## config.mk

```make
export PLATFORM = ihp-sg13g2
export DESIGN_NAME = serial_adder_ctrl
export DESIGN_NICKNAME = d
export VERILOG_FILES = /design/src/rtl/serial_adder_ctrl.sv
export SDC_FILE = /design/constraint.sdc
export NUM_CORES = 1
export LEC_CHECK = 0
export ABC_AREA = 1
export BUFFER_PORTS_ARGS = -buffer_cell sg13g2_buf_2
export CAP_MARGIN = 20
export CELL_PAD_IN_SITES_DETAIL_PLACEMENT = 1
export CELL_PAD_IN_SITES_GLOBAL_PLACEMENT = 1
export CORE_MARGIN = 20
export CORE_UTILIZATION = 45
export DETAILED_ROUTE_END_ITERATION = 6
export PLACE_DENSITY = 0.92
export SLEW_MARGIN = 20
export SYNTH_ARGS = -nofsm -noshare
export SYNTH_HDL_FRONTEND = slang
export SYNTH_SLANG_ARGS = --single-unit
```

## constraint.sdc

```tcl
create_clock -name clk -period 1.3 [get_ports clk]
set_input_delay 0.26 -clock clk [delete_from_list [all_inputs] [get_ports clk]]
set_output_delay 0.26 -clock clk [all_outputs]
set_load 0.005 [all_outputs]
```

## src/rtl/serial_adder_ctrl.sv

```systemverilog
// serial_adder_ctrl: bit-serial add controller driving an external 1-bit full-adder cell.
// Operands are loaded on an accepted start, then one bit pair per cycle is presented
// LSB first on fa_a/fa_b/fa_ci. The cell's fa_s/fa_co are captured back every cycle.
// After WIDTH shift cycles the result is on sum/cout and done pulses for one cycle.
// Optional macro SERIAL_SUB_EN adds a 'sub' input selecting a - b (two's complement).
//
// Handshake: start is a request sampled at a rising edge only in IDLE or DONE; while
// busy is high start is ignored. done is a one-cycle valid strobe for sum/cout, which
// stay stable until the next accepted start.
module serial_adder_ctrl #(
    parameter int WIDTH = 8
) (
    input  logic             clk,
    input  logic             rst,
    input  logic             start,
    input  logic [WIDTH-1:0] a_in,
    input  logic [WIDTH-1:0] b_in,
    input  logic             cin,
`ifdef SERIAL_SUB_EN
    input  logic             sub,
`endif
    output logic             fa_a,
    output logic             fa_b,
    output logic             fa_ci,
    input  logic             fa_s,
    input  logic             fa_co,
    output logic             busy,
    output logic             done,
    output logic [WIDTH-1:0] sum,
    output logic             cout
);

    localparam int CNT_W = (WIDTH > 1) ? $clog2(WIDTH) : 1;

    typedef enum logic [1:0] {
        ST_IDLE  = 2'd0,
        ST_SHIFT = 2'd1,
        ST_DONE  = 2'd2
    } state_t;

    state_t             state;
    state_t             state_next;
    logic [WIDTH-1:0]   a_sh;
    logic [WIDTH-1:0]   b_sh;
    logic               carry;
    logic [CNT_W-1:0]   cnt;
    logic [WIDTH-1:0]   sum_r;
    logic               cout_r;
    logic               load;
    logic               last_bit;
    logic [WIDTH-1:0]   b_load;
    logic               carry_load;

    // Start is honoured only when no operation is in flight.
    assign load     = start && ((state == ST_IDLE) || (state == ST_DONE));
    assign last_bit = (cnt == CNT_W'(WIDTH - 1));

    // Operand B and initial carry as loaded; subtraction inverts B and forces carry-in.
`ifdef SERIAL_SUB_EN
    always_comb begin
        b_load     = sub ? ~b_in : b_in;
        carry_load = sub ? 1'b1 : cin;
    end
`else
    always_comb begin
        b_load     = b_in;
        carry_load = cin;
    end
`endif

    // State register.
    always_ff @(posedge clk) begin
        if (rst) begin
            state <= ST_IDLE;
        end else begin
            state <= state_next;
        end
    end

    // Next-state logic: IDLE -> SHIFT on start, SHIFT for WIDTH cycles, DONE for one.
    always_comb begin
        state_next = state;
        case (state)
            ST_IDLE:  if (start) state_next = ST_SHIFT;
            ST_SHIFT: if (last_bit) state_next = ST_DONE;
            ST_DONE:  state_next = start ? ST_SHIFT : ST_IDLE;
            default:  state_next = ST_IDLE;
        endcase
    end

    // Output decode: full-adder drive is gated to zero outside SHIFT.
    always_comb begin
        busy  = 1'b0;
        done  = 1'b0;
        fa_a  = 1'b0;
        fa_b  = 1'b0;
        fa_ci = 1'b0;
        case (state)
            ST_SHIFT: begin
                busy  = 1'b1;
                fa_a  = a_sh[0];
                fa_b  = b_sh[0];
                fa_ci = carry;
            end
            ST_DONE:  done = 1'b1;
            default:  ;
        endcase
    end

    // Datapath: load operands, then shift one bit per cycle through the external cell.
    always_ff @(posedge clk) begin
        if (rst) begin
            a_sh   <= '0;
            b_sh   <= '0;
            carry  <= 1'b0;
            cnt    <= '0;
            sum_r  <= '0;
            cout_r <= 1'b0;
        end else if (load) begin
            a_sh  <= a_in;
            b_sh  <= b_load;
            carry <= carry_load;
            cnt   <= '0;
        end else if (state == ST_SHIFT) begin
            sum_r <= {fa_s, sum_r[WIDTH-1:1]};
            carry <= fa_co;
            a_sh  <= {1'b0, a_sh[WIDTH-1:1]};
            b_sh  <= {1'b0, b_sh[WIDTH-1:1]};
            cnt   <= cnt + CNT_W'(1);
            // Final carry-out is committed together with the last sum bit.
            if (last_bit) begin
                cout_r <= fa_co;
            end
        end
    end

    assign sum  = sum_r;
    assign cout = cout_r;

endmodule
```

## ihp-sg13g2_excerpts/config.mk

```make
# Excerpt of ihp-sg13g2/config.mk
# A value set with ?= is a default, which the design's own settings replace.
export DONT_USE_CELLS += \
sg13g2_lgcp_1 \
sg13g2_sighold \
sg13g2_slgcp_1 \
sg13g2_dfrbp_2
export IO_PLACER_V ?= Metal2
export IO_PLACER_H ?= Metal3
export CORE_MARGIN ?= 17.5
export PLACE_DENSITY ?= 0.65
export MIN_ROUTING_LAYER    ?= Metal2
export MAX_ROUTING_LAYER    ?= Metal5
```

## ihp-sg13g2_excerpts/tech.lef

```lef
# Excerpt of ihp-sg13g2/lef/sg13g2_tech.lef
LAYER Metal1
  TYPE ROUTING ;
  DIRECTION HORIZONTAL ;
  PITCH 0.42 ;
  WIDTH 0.16 ;
END Metal1
LAYER Metal2
  TYPE ROUTING ;
  DIRECTION VERTICAL ;
  PITCH 0.48 ;
  WIDTH 0.20 ;
END Metal2
LAYER Metal3
  TYPE ROUTING ;
  DIRECTION HORIZONTAL ;
  PITCH 0.42 ;
  WIDTH 0.20 ;
END Metal3
LAYER Metal4
  TYPE ROUTING ;
  DIRECTION VERTICAL ;
  PITCH 0.48 ;
  WIDTH 0.20 ;
END Metal4
LAYER Metal5
  TYPE ROUTING ;
  DIRECTION HORIZONTAL ;
  PITCH 0.42 ;
  WIDTH 0.20 ;
END Metal5
# Excerpt of ihp-sg13g2/lef/sg13g2_stdcell.lef
SITE CoreSite
  CLASS CORE ;
  SIZE 0.48 BY 3.78 ;
END CoreSite
```

## ihp-sg13g2_excerpts/setRC.tcl

```tcl
# Excerpt of ihp-sg13g2/setRC.tcl
# kohm/um and pF/um, for estimates until the routed wires are extracted.
set_layer_rc -layer Metal2 -resistance 2.53519E-03 -capacitance 1.69121E-04
set_layer_rc -layer Metal3 -resistance 1.54329E-03 -capacitance 1.82832E-04
set_layer_rc -layer Metal4 -resistance 6.31424E-04 -capacitance 1.66454E-04
set_layer_rc -layer Metal5 -resistance 6.84051E-04 -capacitance 8.57431E-05
set_wire_rc -signal -resistance 2.07259E-03 -capacitance 1.73072E-04
set_wire_rc -clock -resistance 2.48603E-03 -capacitance 1.44812E-04
```

## ihp-sg13g2_excerpts/cells.lib

```liberty
/* An excerpt, not the whole library; the values are those that the flow read. Cells: for some kinds
   of gate, the type with the most instances after synthesis of run 1. Some cells of the worst setup
   path after synthesis of run 1 are included. Some of that path's arcs have their delay table, with
   only the index points near the path's slews and loads. Further tables are examples, with their
   first few index points only. Other cells, attributes and tables are omitted. */
/* ihp-sg13g2/lib/sg13g2_stdcell_typ_1p20V_25C.lib */
library (sg13g2_stdcell_typ_1p20V_25C) {
  delay_model : table_lookup;
  capacitive_load_unit (1,pf);
  leakage_power_unit : "1pW";
  time_unit : "1ns";
  voltage_unit : "1V";
  nom_temperature : 25;
  nom_voltage : 1.2;
  operating_conditions (sg13g2_stdcell_typ_1p20V_25C) {
    process : 1;
    temperature : 25;
    voltage : 1.2;
  }
  lu_table_template (TIMING_DELAY_7x7ds1) {
    variable_1 : input_net_transition;
    variable_2 : total_output_net_capacitance;
  }
  power_lut_template (passive_POWER_7x1ds1) {
    variable_1 : input_transition_time;
  }
  cell (sg13g2_buf_1) {
    area : 7.2576;
    pin (X) {
      direction : "output";
      function : "A";
      max_capacitance : 0.3;
      timing () {
        related_pin : "A";
        timing_sense : positive_unate;
        timing_type : combinational;
        cell_fall (TIMING_DELAY_7x7ds1) {
          index_1 ("0.0186, 0.0966, 0.174");
          index_2 ("0.0234, 0.039");
          values ( \
            "0.107891, 0.142774", \
            "0.142136, 0.177085", \
            "0.163464, 0.198522" \
          );
        }
      }
    }
    pin (A) {
      direction : "input";
      capacitance : 0.00226339;
    }
  }
  cell (sg13g2_dfrbpq_1) {
    area : 48.9888;
    cell_leakage_power : 510.516;
    pin (Q) {
      direction : "output";
      function : "IQ";
      max_capacitance : 0.3;
      timing () {
        related_pin : "CLK";
        timing_sense : non_unate;
        timing_type : rising_edge;
        cell_rise (TIMING_DELAY_7x7ds1) {
          index_1 ("0.0186, 0.0966, 0.174");
          index_2 ("0.0234, 0.039");
          values ( \
            "0.221556, 0.264872", \
            "0.259702, 0.303134", \
            "0.28525, 0.328671" \
          );
        }
      }
    }
    pin (CLK) {
      direction : "input";
      capacitance : 0.00276968;
      internal_power () {
        rise_power (passive_POWER_7x1ds1) {
          index_1 ("0.0186, 0.0966");
          values ( \
            "0.0110468, 0.0106605" \
          );
        }
      }
    }
    pin (D) {
      direction : "input";
      capacitance : 0.00141962;
    }
    pin (RESET_B) {
      direction : "input";
      capacitance : 0.00508666;
    }
    ff (IQ,IQN) {
      clear : "RESET_B'";
      clocked_on : "CLK";
      next_state : "D";
    }
  }
  cell (sg13g2_nand2_1) {
    area : 7.2576;
    cell_leakage_power : 81.2456;
    pin (Y) {
      direction : "output";
      function : "!(A*B)";
      max_capacitance : 0.3;
    }
    pin (A) {
      direction : "input";
      capacitance : 0.00288593;
    }
    pin (B) {
      direction : "input";
      capacitance : 0.00297812;
    }
  }
  cell (sg13g2_nand2_2) {
    area : 10.8864;
    pin (Y) {
      direction : "output";
      function : "!(A*B)";
      max_capacitance : 0.6;
      timing () {
        related_pin : "B";
        timing_sense : negative_unate;
        timing_type : combinational;
        cell_fall (TIMING_DELAY_7x7ds1) {
          index_1 ("0.0186, 0.0966, 0.174");
          index_2 ("0.001, 0.0468, 0.078");
          values ( \
            "0.0335398, 0.133185, 0.199677", \
            "0.0573555, 0.170153, 0.237361", \
            "0.0707263, 0.201703, 0.271956" \
          );
        }
      }
    }
    pin (A) {
      direction : "input";
      capacitance : 0.00559162;
    }
    pin (B) {
      direction : "input";
      capacitance : 0.00571313;
    }
  }
  cell (sg13g2_nor2_1) {
    area : 7.2576;
    cell_leakage_power : 82.9235;
    pin (Y) {
      direction : "output";
      function : "!(A+B)";
      max_capacitance : 0.3;
      timing () {
        related_pin : "B";
        timing_sense : negative_unate;
        timing_type : combinational;
        cell_rise (TIMING_DELAY_7x7ds1) {
          index_1 ("0.0966, 0.174");
          index_2 ("0.001, 0.0234");
          values ( \
            "0.0583183, 0.203188", \
            "0.0706742, 0.236449" \
          );
        }
      }
    }
    pin (A) {
      direction : "input";
      capacitance : 0.00304068;
    }
    pin (B) {
      direction : "input";
      capacitance : 0.00291906;
    }
  }
  cell (sg13g2_o21ai_1) {
    area : 9.072;
    cell_leakage_power : 126.64;
    pin (Y) {
      direction : "output";
      function : "!((A1+A2)*B1)";
      max_capacitance : 0.3;
    }
    pin (A1) {
      direction : "input";
      capacitance : 0.00337155;
    }
    pin (A2) {
      direction : "input";
      capacitance : 0.0033406;
    }
    pin (B1) {
      direction : "input";
      capacitance : 0.00320963;
    }
  }
}
```

# Word-level counts from Yosys, hierarchy flattened
# Cells that the tools add are included.
[classes] n_addsub=1 n_eq_ne=5 muxes=15 bitwise_logic=1 n_reduce_logical=8
[op_table] operator="8-bit two-way mux" count=4
[op_table] operator="1-bit two-way mux" count=8
[op_table] operator="2-bit case mux with 3 select lines" count=1
[op_table] operator="2-bit two-way mux" count=2
[op_table] operator="2-bit inequality test, second input constant" count=2
[op_table] operator="2-bit AND reduction" count=2
[op_table] operator="3-bit by 1-bit adder with 3-bit output, second input constant" count=1
[op_table] operator="3-bit == test, second input constant" count=1
[op_table] operator="3-bit AND reduction" count=1
[op_table] operator="2-bit by 1-bit == test with 1-bit output, second input constant" count=1
[op_table] operator="2-bit == test, second input constant" count=1
[op_table] operator="2-bit logical NOT" count=1
[op_table] operator="2-bit nonzero test" count=1
[op_table] operator="2-bit OR reduction" count=1
[op_table] operator="1-bit logical AND" count=1
[op_table] operator="1-bit logical OR" count=1
[op_table] operator="1-bit NOT" count=1
[word_totals] ff_bits=31 inputBits=22 out_inout_bits=14 wordCells=37

# Logic depth before layout (Yosys ltp)
# Gate-level depths: netlist of run 1.
[logic_depth] word_depth=5 depth_mapped=6

# Worst setup path after synthesis of run 1
# OpenSTA, ideal clock, no wires.
[synth_timing] kind="reg2out" from="register state[0]" to="output port fa_a" arrival_time_ps=570 required_time_ps=1040 setup_slack_ps=470 stages_incl_launch_ff=4 n_path_buf=1 path_cell_list="dfrbpq_1 nand2_2 buf_1 nor2_1"
[synth_via] elab_chain_cells=2
[synth_lines] item="from (decl)" line="41" text="state_t state;"
[synth_lines] item="from (signal assigned)" line="76" text="state <= state_next;"
[synth_lines] item="2-bit by 1-bit == test with 1-bit output" line="98" text="case (state)"
[synth_lines] item="1-bit two-way mux" line="98"
[synth_lines] item="to (decl)" line="22" text="output logic fa_a,"
# Every way passes these cells.

# Final worst setup path of run 1
[layout_timing] from="register state[0]" to="output port busy"
[layout_via] elab_chain_cells=2
[layout_lines] item="2-bit by 1-bit == test with 1-bit output" line="98"
[layout_lines] item="1-bit two-way mux" line="98"
[layout_lines] item="to (decl)" line="27" text="output logic busy,"
# Every way passes these cells.

# The excerpt's cells in the synthesized netlist of run 1
[synth_cell_usage] cell="nor2_1" count=35 total_area_um2=254.0
[synth_cell_usage] cell="dfrbpq_1" count=31 total_area_um2=1518.7
[synth_cell_usage] cell="nand2_1" count=25 total_area_um2=181.4
[synth_cell_usage] cell="o21ai_1" count=20 total_area_um2=181.4
[synth_cell_usage] cell="nand2_2" count=3 total_area_um2=32.7
[synth_cell_usage] cell="buf_1" count=2 total_area_um2=14.5
[synth_cell_usage] cell="other types (12)" count=61 total_area_um2=515.3
[synth_cell_usage] cell="all cells" count=177 total_area_um2=2698.0

# Cell delays on the worst setup path before layout of run 1
# OpenSTA, ideal clock, no wires.
[synth_path_start] kind="reg2out" launch_clk_at_ns=0.0000
[synth_arcs] cell="dfrbpq_1" arc="CLK->Q" edges="rise->rise" in_slew_ns=0.0000 fanout=5 load_cap_pF=0.0293 arc_delay_ns=0.2287
[synth_arcs] cell="nand2_2" arc="B->Y" edges="rise->fall" in_slew_ns=0.1266 fanout=6 load_cap_pF=0.0192 arc_delay_ns=0.1100
[synth_arcs] cell="buf_1" arc="A->X" edges="fall->fall" in_slew_ns=0.0780 fanout=10 load_cap_pF=0.0291 arc_delay_ns=0.1467
[synth_arcs] cell="nor2_1" arc="B->Y" edges="fall->rise" in_slew_ns=0.0971 fanout=1 load_cap_pF=0.0050 arc_delay_ns=0.0843
[synth_path_end] arrival_time_ns=0.5698 required_time_ns=1.0400 setup_slack_ns=0.4702

==> out/results.tsv, run 1 <==
stage	metric	value	unit
cells_and_area	most frequent cells in the layout	nor2_1 (35), buf_2 (35), dfrbpq_1 (31), tiehi (31), nand2_1 (25)	
power_and_ir_drop	Cell Pwr Density	614.6	mW/mm^2
synthesis	top post-synthesis cells by area	dfrbpq_1 (56%), nor2_1 (9.4%), nand2_1 (6.7%), o21ai_1 (6.7%), a21oi_1 (5.7%)	
hold_path	hold path depth	2	
place	Setup WS pre-CTS	0.2667	ns
flow_run	Max-Cap Viols	0	
critical_path	r2r setup slk	0.28	ns
cts	clk sinks	31	
synthesis	syn avg cell area	15.24	um^2
cells_and_area	nets@finish	282	
sta	unrepaired setup endpoints after global routing	no	
hold_path	Hold/Removal Path Class	in -> reg	
sta	max_slew headroom	93.31	%
critical_path	Setup crit end kind	output port	
synthesis	ys flop type	dfrbpq_1	
place	hpwl dp	4.587	mm
detailed_routing	total routed wirelength	5.914	mm
sta	final cycle utilization of the critical path	90.61	%
synthesis	post-synth cell types	18	
power_and_ir_drop	Lkg Pwr	117.6	nW
cts	Reg clk slew, reported paths	0.04	ns
critical_path	Worst R2R Path Depth	7	
run_status	outcome	finished, final reports clean	
place	placed inst area	0.003260	mm^2
critical_path	critical path type	reg -> out	
cells_and_area	# fillers	400	
grt	Total GRT Usage	6.318	%
hold_path	Hold Path Origin	rst	
detailed_routing	ANT nets after route	0	
sta	max-fanout violation count	0	
synthesis	area share of the largest cell type after synthesis	56.29	%
floorplanning	Tap Count	0	
sta	count of final max-slew check failures	0	
synthesis	synthesized flop and latch total	31	
sta	Final Hold Fails	0	
critical_path	Worst R2R End	a_sh[3]$_SDFFE_PP0P_	
place	port buffer count	35	
detailed_routing	drc violations	0	
critical_path	Crit path arrival time	0.92	ns
critical_path	Worst path top cell family by delay	buffers and inverters	
floorplanning	Die X	117.4	um
floorplanning	I/O Pins	36	
critical_path	Cell Chain, Critical Path	inv_4 > nor2_2 > buf_1 > buf_2	
power_and_ir_drop	Max IR drop VDD	3732	uV
detailed_routing	routed length on Metal3	2.247	mm
cells_and_area	number of inserted diodes	0	
synthesis	synthesized area	0.002698	mm^2
sta	post-route minimum period	1.178	ns
cts	Root Driver	buf_4	
synthesis	Yosys top cell by area	dfrbpq_1	
detailed_routing	DR vias	1315	
grt	first-pass GRT wire length	9.273	mm
cts	CTS Hold Buffers Added	0	
critical_path	Crit Path Max Fanout	6	
cells_and_area	Design Area, Final	0.003397	mm^2
cts	post_cts resized	0	
critical_path	worst path required time	1.04	ns
detailed_routing	WL Metal4	70	um
grt	largest net degree at the start of global routing	9	
floorplanning	Initial Utilization	48.91	%
sta	worst hold slack	0.2092	ns
sta	Worst-Margin Slew	0.1676	ns
sta	setup tns final	0	ns
cts	CTS tree	done	
place	RePlAce Congestion	0.4783	
detailed_routing	Via density	5.077	
cts	setup bufs post-CTS	0	
floorplanning	Cell Rows	19	
cts	clk buf depth	2	
detailed_routing	wire per inst	22.83	um
cells_and_area	Multi-input gate area	997.9	um^2
sta	Post-Route Skew	0.008227	ns
critical_path	Crit path buffers/inverters	3	
grt	initial antenna violation count	0	
floorplanning	area of the die	0.01379	mm^2
critical_path	Setup crit start kind	flop	
hold_path	Hold Path End	a_sh[1]$_SDFFE_PP0P_	
detailed_routing	TritonRoute pass-1 iters	4	
critical_path	Crit path largest cell delay	0.27	ns
sta	achievable frequency	849.0	MHz
synthesis	cells after synthesis	177	
cells_and_area	layout cell share with drive strength beyond 1	19.69	%
synthesis	Seq/Total Area, Yosys	56.29	%
cells_and_area	Core Util, Final	61.58	%
sta	Finish-stage setup viols	0	
cells_and_area	area grow syn2layout	25.89	%
synthesis	Yosys warnings	1	
cts	H-tree depth	3	
floorplanning	Placeable Area	0.005516	mm^2
grt	total gr overflow	0	
detailed_routing	DRT iter0 DRCs	74	
cts	Num CTS Buffers	9	
detailed_routing	wire length on Metal2	3.596	mm
floorplanning	die height	117.4	um
grt	vias in the first global route	1435	
critical_path	r2r startpoint	state[0]$_SDFFE_PP0P_	
cells_and_area	Reg area	0.001519	mm^2
critical_path	Crit-path slowest cell	dfrbpq_1	
cts	Worst-Skew Late Latency	0.23	ns
sta	PnR worst setup slack	0.1221	ns
==> layout make-up <==
type	count	share of cell area, %
Clock buffer	9	3.846
Multi-Input combinational cell	121	29.38
Inverter	17	2.938
Tie cell	31	6.624
Timing Repair Buffer	49	12.34
Sequential cell	31	44.71
Clock inverter	1	0.1603
==> state kept, by name, summed over array words and instances, names as in the netlist <==
| name | count |
|---|---|
| cout | 1 |
| a_sh | 8 |
| cnt | 3 |
| carry | 1 |
| sum | 8 |
| state | 2 |
| b_sh | 8 |
==> how the worst max path moves through the flow <==
stage	cells after the start	startpoint	end	slack [ns]
2_1_floorplan	3	state[0]$_SDFFE_PP0P_	fa_a	0.47
3_3_place_gp	6	start	cnt[2]$_SDFFE_PP0P_	0.30
3_5_place_dp	6	start	b_sh[3]$_SDFFE_PP0P_	0.27
4_1_cts	4	state[0]$_SDFFE_PP0P_	busy	0.11
5_1_grt	4	state[0]$_SDFFE_PP0P_	busy	0.05
6_report	4	state[0]$_SDFFE_PP0P_	busy	0.12
==> cell usage after synthesis (2+ instances only) <==
library cell	count
nor2_1	35
dfrbpq_1	31
nand2_1	25
o21ai_1	20
a21oi_1	17
inv_1	15
nor3_1	8
buf_2	4
nand3_1	4
nor2b_1	4
nand2_2	3
nand2b_1	3
buf_1	2
nor2_2	2
==> routing by layer <==
metal | track usage, % | share of wire [%] | vias up
Metal5 | 0 | 0 | -
Metal4 | 0 | 1.2 | 0
Metal3 | 8.763 | 38 | 18
Metal2 | 17.67 | 61 | 573
Metal1 | - | - | 724
==> kinds of logic after synthesis <==
kind of cell	share of synthesized area [%]
flops	56.29
simple gates	24.55
buf+inv	6.456
other cells	0.2690
compound gates	12.44
==> where the power goes <==
part / switching [mW] / internal (mW)
clock: 0.226 / 0.255
combinational: 0.128 / 0.0802
sequential: 0.0251 / 1.37
==> worst reg2reg max path: stages (launching register included) <==
cell,delay (ns)
dfrbpq_1,0.27
inv_4,0.06
nand2_2,0.08
nand2_2,0.11
buf_1,0.16
nor2b_1,0.10
nor2_1,0.06
nor2_1,0.05
==> metrics by stage <==
step                total power, mW  std cells
finish                        2.087        259
global route                  2.170        259
CTS                           2.097        259
detailed placement            1.615        249
global placement              1.604        249
floorplan                     1.530        207
Note: power is estimated with default switching activity, not from simulation.
==> run 2, diff against run 1 <==
Settings changed: CORE_ASPECT_RATIO set to 1.5.
==> run 2 against run 1 <==
  * Power down 0.77%
  * Core utilization down 1.7 points
  * Register-to-register slack about the same
  * Clock power down 2%
  * Wire length down 7.9%
  * Critical path depth unchanged
  * Flip-flop and latch count unchanged
  * Global-route usage down 0.64 points
==> out/results.tsv, run 2 (same netlist as run 1, synthesis figures left out) <==
stage	metric	value	unit	change
cells_and_area	nets@finish	285		+1.1%
run_status	outcome	finished, final reports clean		
place	placed inst area	0.003246	mm^2	-0.45%
detailed_routing	TritonRoute pass-1 iters	4		unchanged
grt	initial antenna violation count	0		unchanged
floorplanning	area of the die	0.01392	mm^2	+0.93%
grt	first-pass GRT wire length	8.236	mm	-11%
power_and_ir_drop	Max IR drop VDD	2691	uV	-28%
place	port buffer count	35		unchanged
critical_path	Crit path arrival time	0.90	ns	-0.02 ns
flow_run	Max-Cap Viols	0		unchanged
cts	post_cts resized	0		unchanged
floorplanning	Cell Rows	24		+5
cts	clk sinks	31		unchanged
place	RePlAce Congestion	0.4794		+0.23%
power_and_ir_drop	Cell Pwr Density	605.9	mW/mm^2	-1.4%
power_and_ir_drop	total power	2.071	mW	-0.77%
cts	clk buf depth	2		unchanged
sta	Post-Route Skew	0.002981	ns	-0.005246 ns
sta	setup tns final	0	ns	unchanged
critical_path	Crit-path slowest cell	dfrbpq_1		
cts	Root Driver	buf_4		
sta	Finish-stage setup viols	0		unchanged
floorplanning	Die X	103.2	um	-12%
critical_path	Setup crit start kind	flop		
detailed_routing	wire per inst	20.79	um	-8.9%
detailed_routing	DR vias	1263		-4.0%
cells_and_area	layout cell share with drive strength beyond 1	19.47	%	-0.23 points
sta	worst hold slack	0.1934	ns	-0.01577 ns
critical_path	Cell Chain, Critical Path	nand2_2 > buf_1 > nor2_1 > buf_2		
detailed_routing	drc violations	0		unchanged
sta	final cycle utilization of the critical path	89.48	%	-1.1 points
sta	Final Hold Fails	0		unchanged
cells_and_area	non-filler cells, final	262		+1.2%
critical_path	Crit path buffers/inverters	2		-1
floorplanning	Placeable Area	0.005704	mm^2	+3.4%
sta	max-fanout violation count	0		unchanged
place	dpl cells	247		-0.80%
sta	post-route minimum period	1.163	ns	-0.01473 ns
critical_path	critical path type	reg -> out		
detailed_routing	DRT iter0 DRCs	36		-51%
floorplanning	Tap Count	0		unchanged
sta	Worst-Margin Slew	0.1754	ns	+0.007790 ns
cells_and_area	area grow syn2layout	26.70	%	
sta	unrepaired setup endpoints after global routing	no		
critical_path	Worst path top cell family by delay	flip-flops		
hold_path	Hold/Removal Path Class	in -> reg		
critical_path	Setup crit end kind	output port		
cts	Worst-Skew Late Latency	0.22	ns	about the same
detailed_routing	Via density	4.821		-5.1%
sta	count of final max-slew check failures	0		unchanged
floorplanning	die height	134.8	um	+15%
cells_and_area	number of inserted diodes	0		unchanged
detailed_routing	ANT nets after route	0		unchanged
detailed_routing	wire length on Metal2	3.359	mm	-6.6%
floorplanning	Initial Utilization	47.30	%	-1.6 points
cts	Reg clk slew, reported paths	0.04	ns	about the same
power_and_ir_drop	Lkg Pwr	127.1	nW	+8.0%
critical_path	Crit Path Max Fanout	6		unchanged
grt	largest net degree at the start of global routing	9		unchanged
critical_path	Crit path largest cell delay	0.26	ns	about the same
grt	total gr overflow	0		unchanged
detailed_routing	WL Metal4	86	um	+23%
grt	Total GRT Usage	5.681	%	-0.64 points
sta	achievable frequency	859.7	MHz	+1.3%
cells_and_area	Design Area, Final	0.003418	mm^2	+0.64%
detailed_routing	routed length on Metal3	2.002	mm	-11%
grt	vias in the first global route	1385		-3.5%
cts	CTS tree	done		
detailed_routing	total routed wirelength	5.448	mm	-7.9%
cells_and_area	Core Util, Final	59.92	%	-1.7 points
cells_and_area	most frequent cells in the layout	nor2_1 (35), buf_2 (35), dfrbpq_1 (31), tiehi (31), nand2_1 (25)		
place	Setup WS pre-CTS	0.2497	ns	-0.01700 ns
floorplanning	I/O Pins	36		unchanged
critical_path	worst path required time	1.04	ns	about the same
sta	max_slew headroom	93.00	%	-0.31 points
cts	Num CTS Buffers	9		unchanged
place	hpwl dp	4.269	mm	-6.9%
sta	PnR worst setup slack	0.1368	ns	+0.01473 ns
cts	H-tree depth	3		unchanged
[run 2: worst register-to-register path, stage delays in order (launching register included)]
cell      delay (ns)
dfrbpq_1        0.26
inv_4           0.06
nand2_2         0.08
buf_1           0.19
nand2_1         0.15
nand2b_1        0.13
nor2_1          0.05
[run 2: where the power goes]
| group | total [mW] | internal (mW) | switching [mW] |
|---|---|---|---|
| Clock | 0.472 | 0.255 | 0.217 |
| Combinational | 0.202 | 0.0816 | 0.120 |
| Sequential | 1.40 | 1.37 | 0.0245 |
[run 2: metal layers]
metal | GRT usage (%) | share of wire, % | vias up
Metal5 | 0 | 0 | -
Metal4 | 0 | 1.6 | 0
Metal3 | 7.688 | 37 | 13
Metal2 | 16.32 | 62 | 520
Metal1 | - | - | 730
[run 2: path summary, 6_finish.rpt]
kind                                             from                   end  slack (ns)  depth (start not counted)
worst max-delay path            state[0]$_SDFFE_PP0P_                  fa_b        0.14                          4
worst min-delay path                              rst  b_sh[0]$_SDFFE_PP0P_        0.19                          2
worst max register to register  state[0]$_SDFFE_PP0P_   cnt[2]$_SDFFE_PP0P_        0.27                          6
worst min register to register    sum[5]$_SDFFE_PP0P_   sum[5]$_SDFFE_PP0P_        0.30                          2
[run 2: timing repair]
item                       4_1_cts  5_1_grt
hold buffers                     0        0
setup buffers                    0        5
setup endpoints to repair        0        2
[run 2: final cells by class]
| cell class | instances | area [um^2] |
|---|---|---|
| multi-input cells | 121 | 997.9 |
| flip-flops and latches | 31 | 1519 |
| clock buffers | 9 | 130.6 |
| inverters | 17 | 99.79 |
| fillers | 425 | 2286 |
| repair buffers | 52 | 440.9 |
| clock inverters | 1 | 5.443 |
| tie cells | 31 | 225.0 |
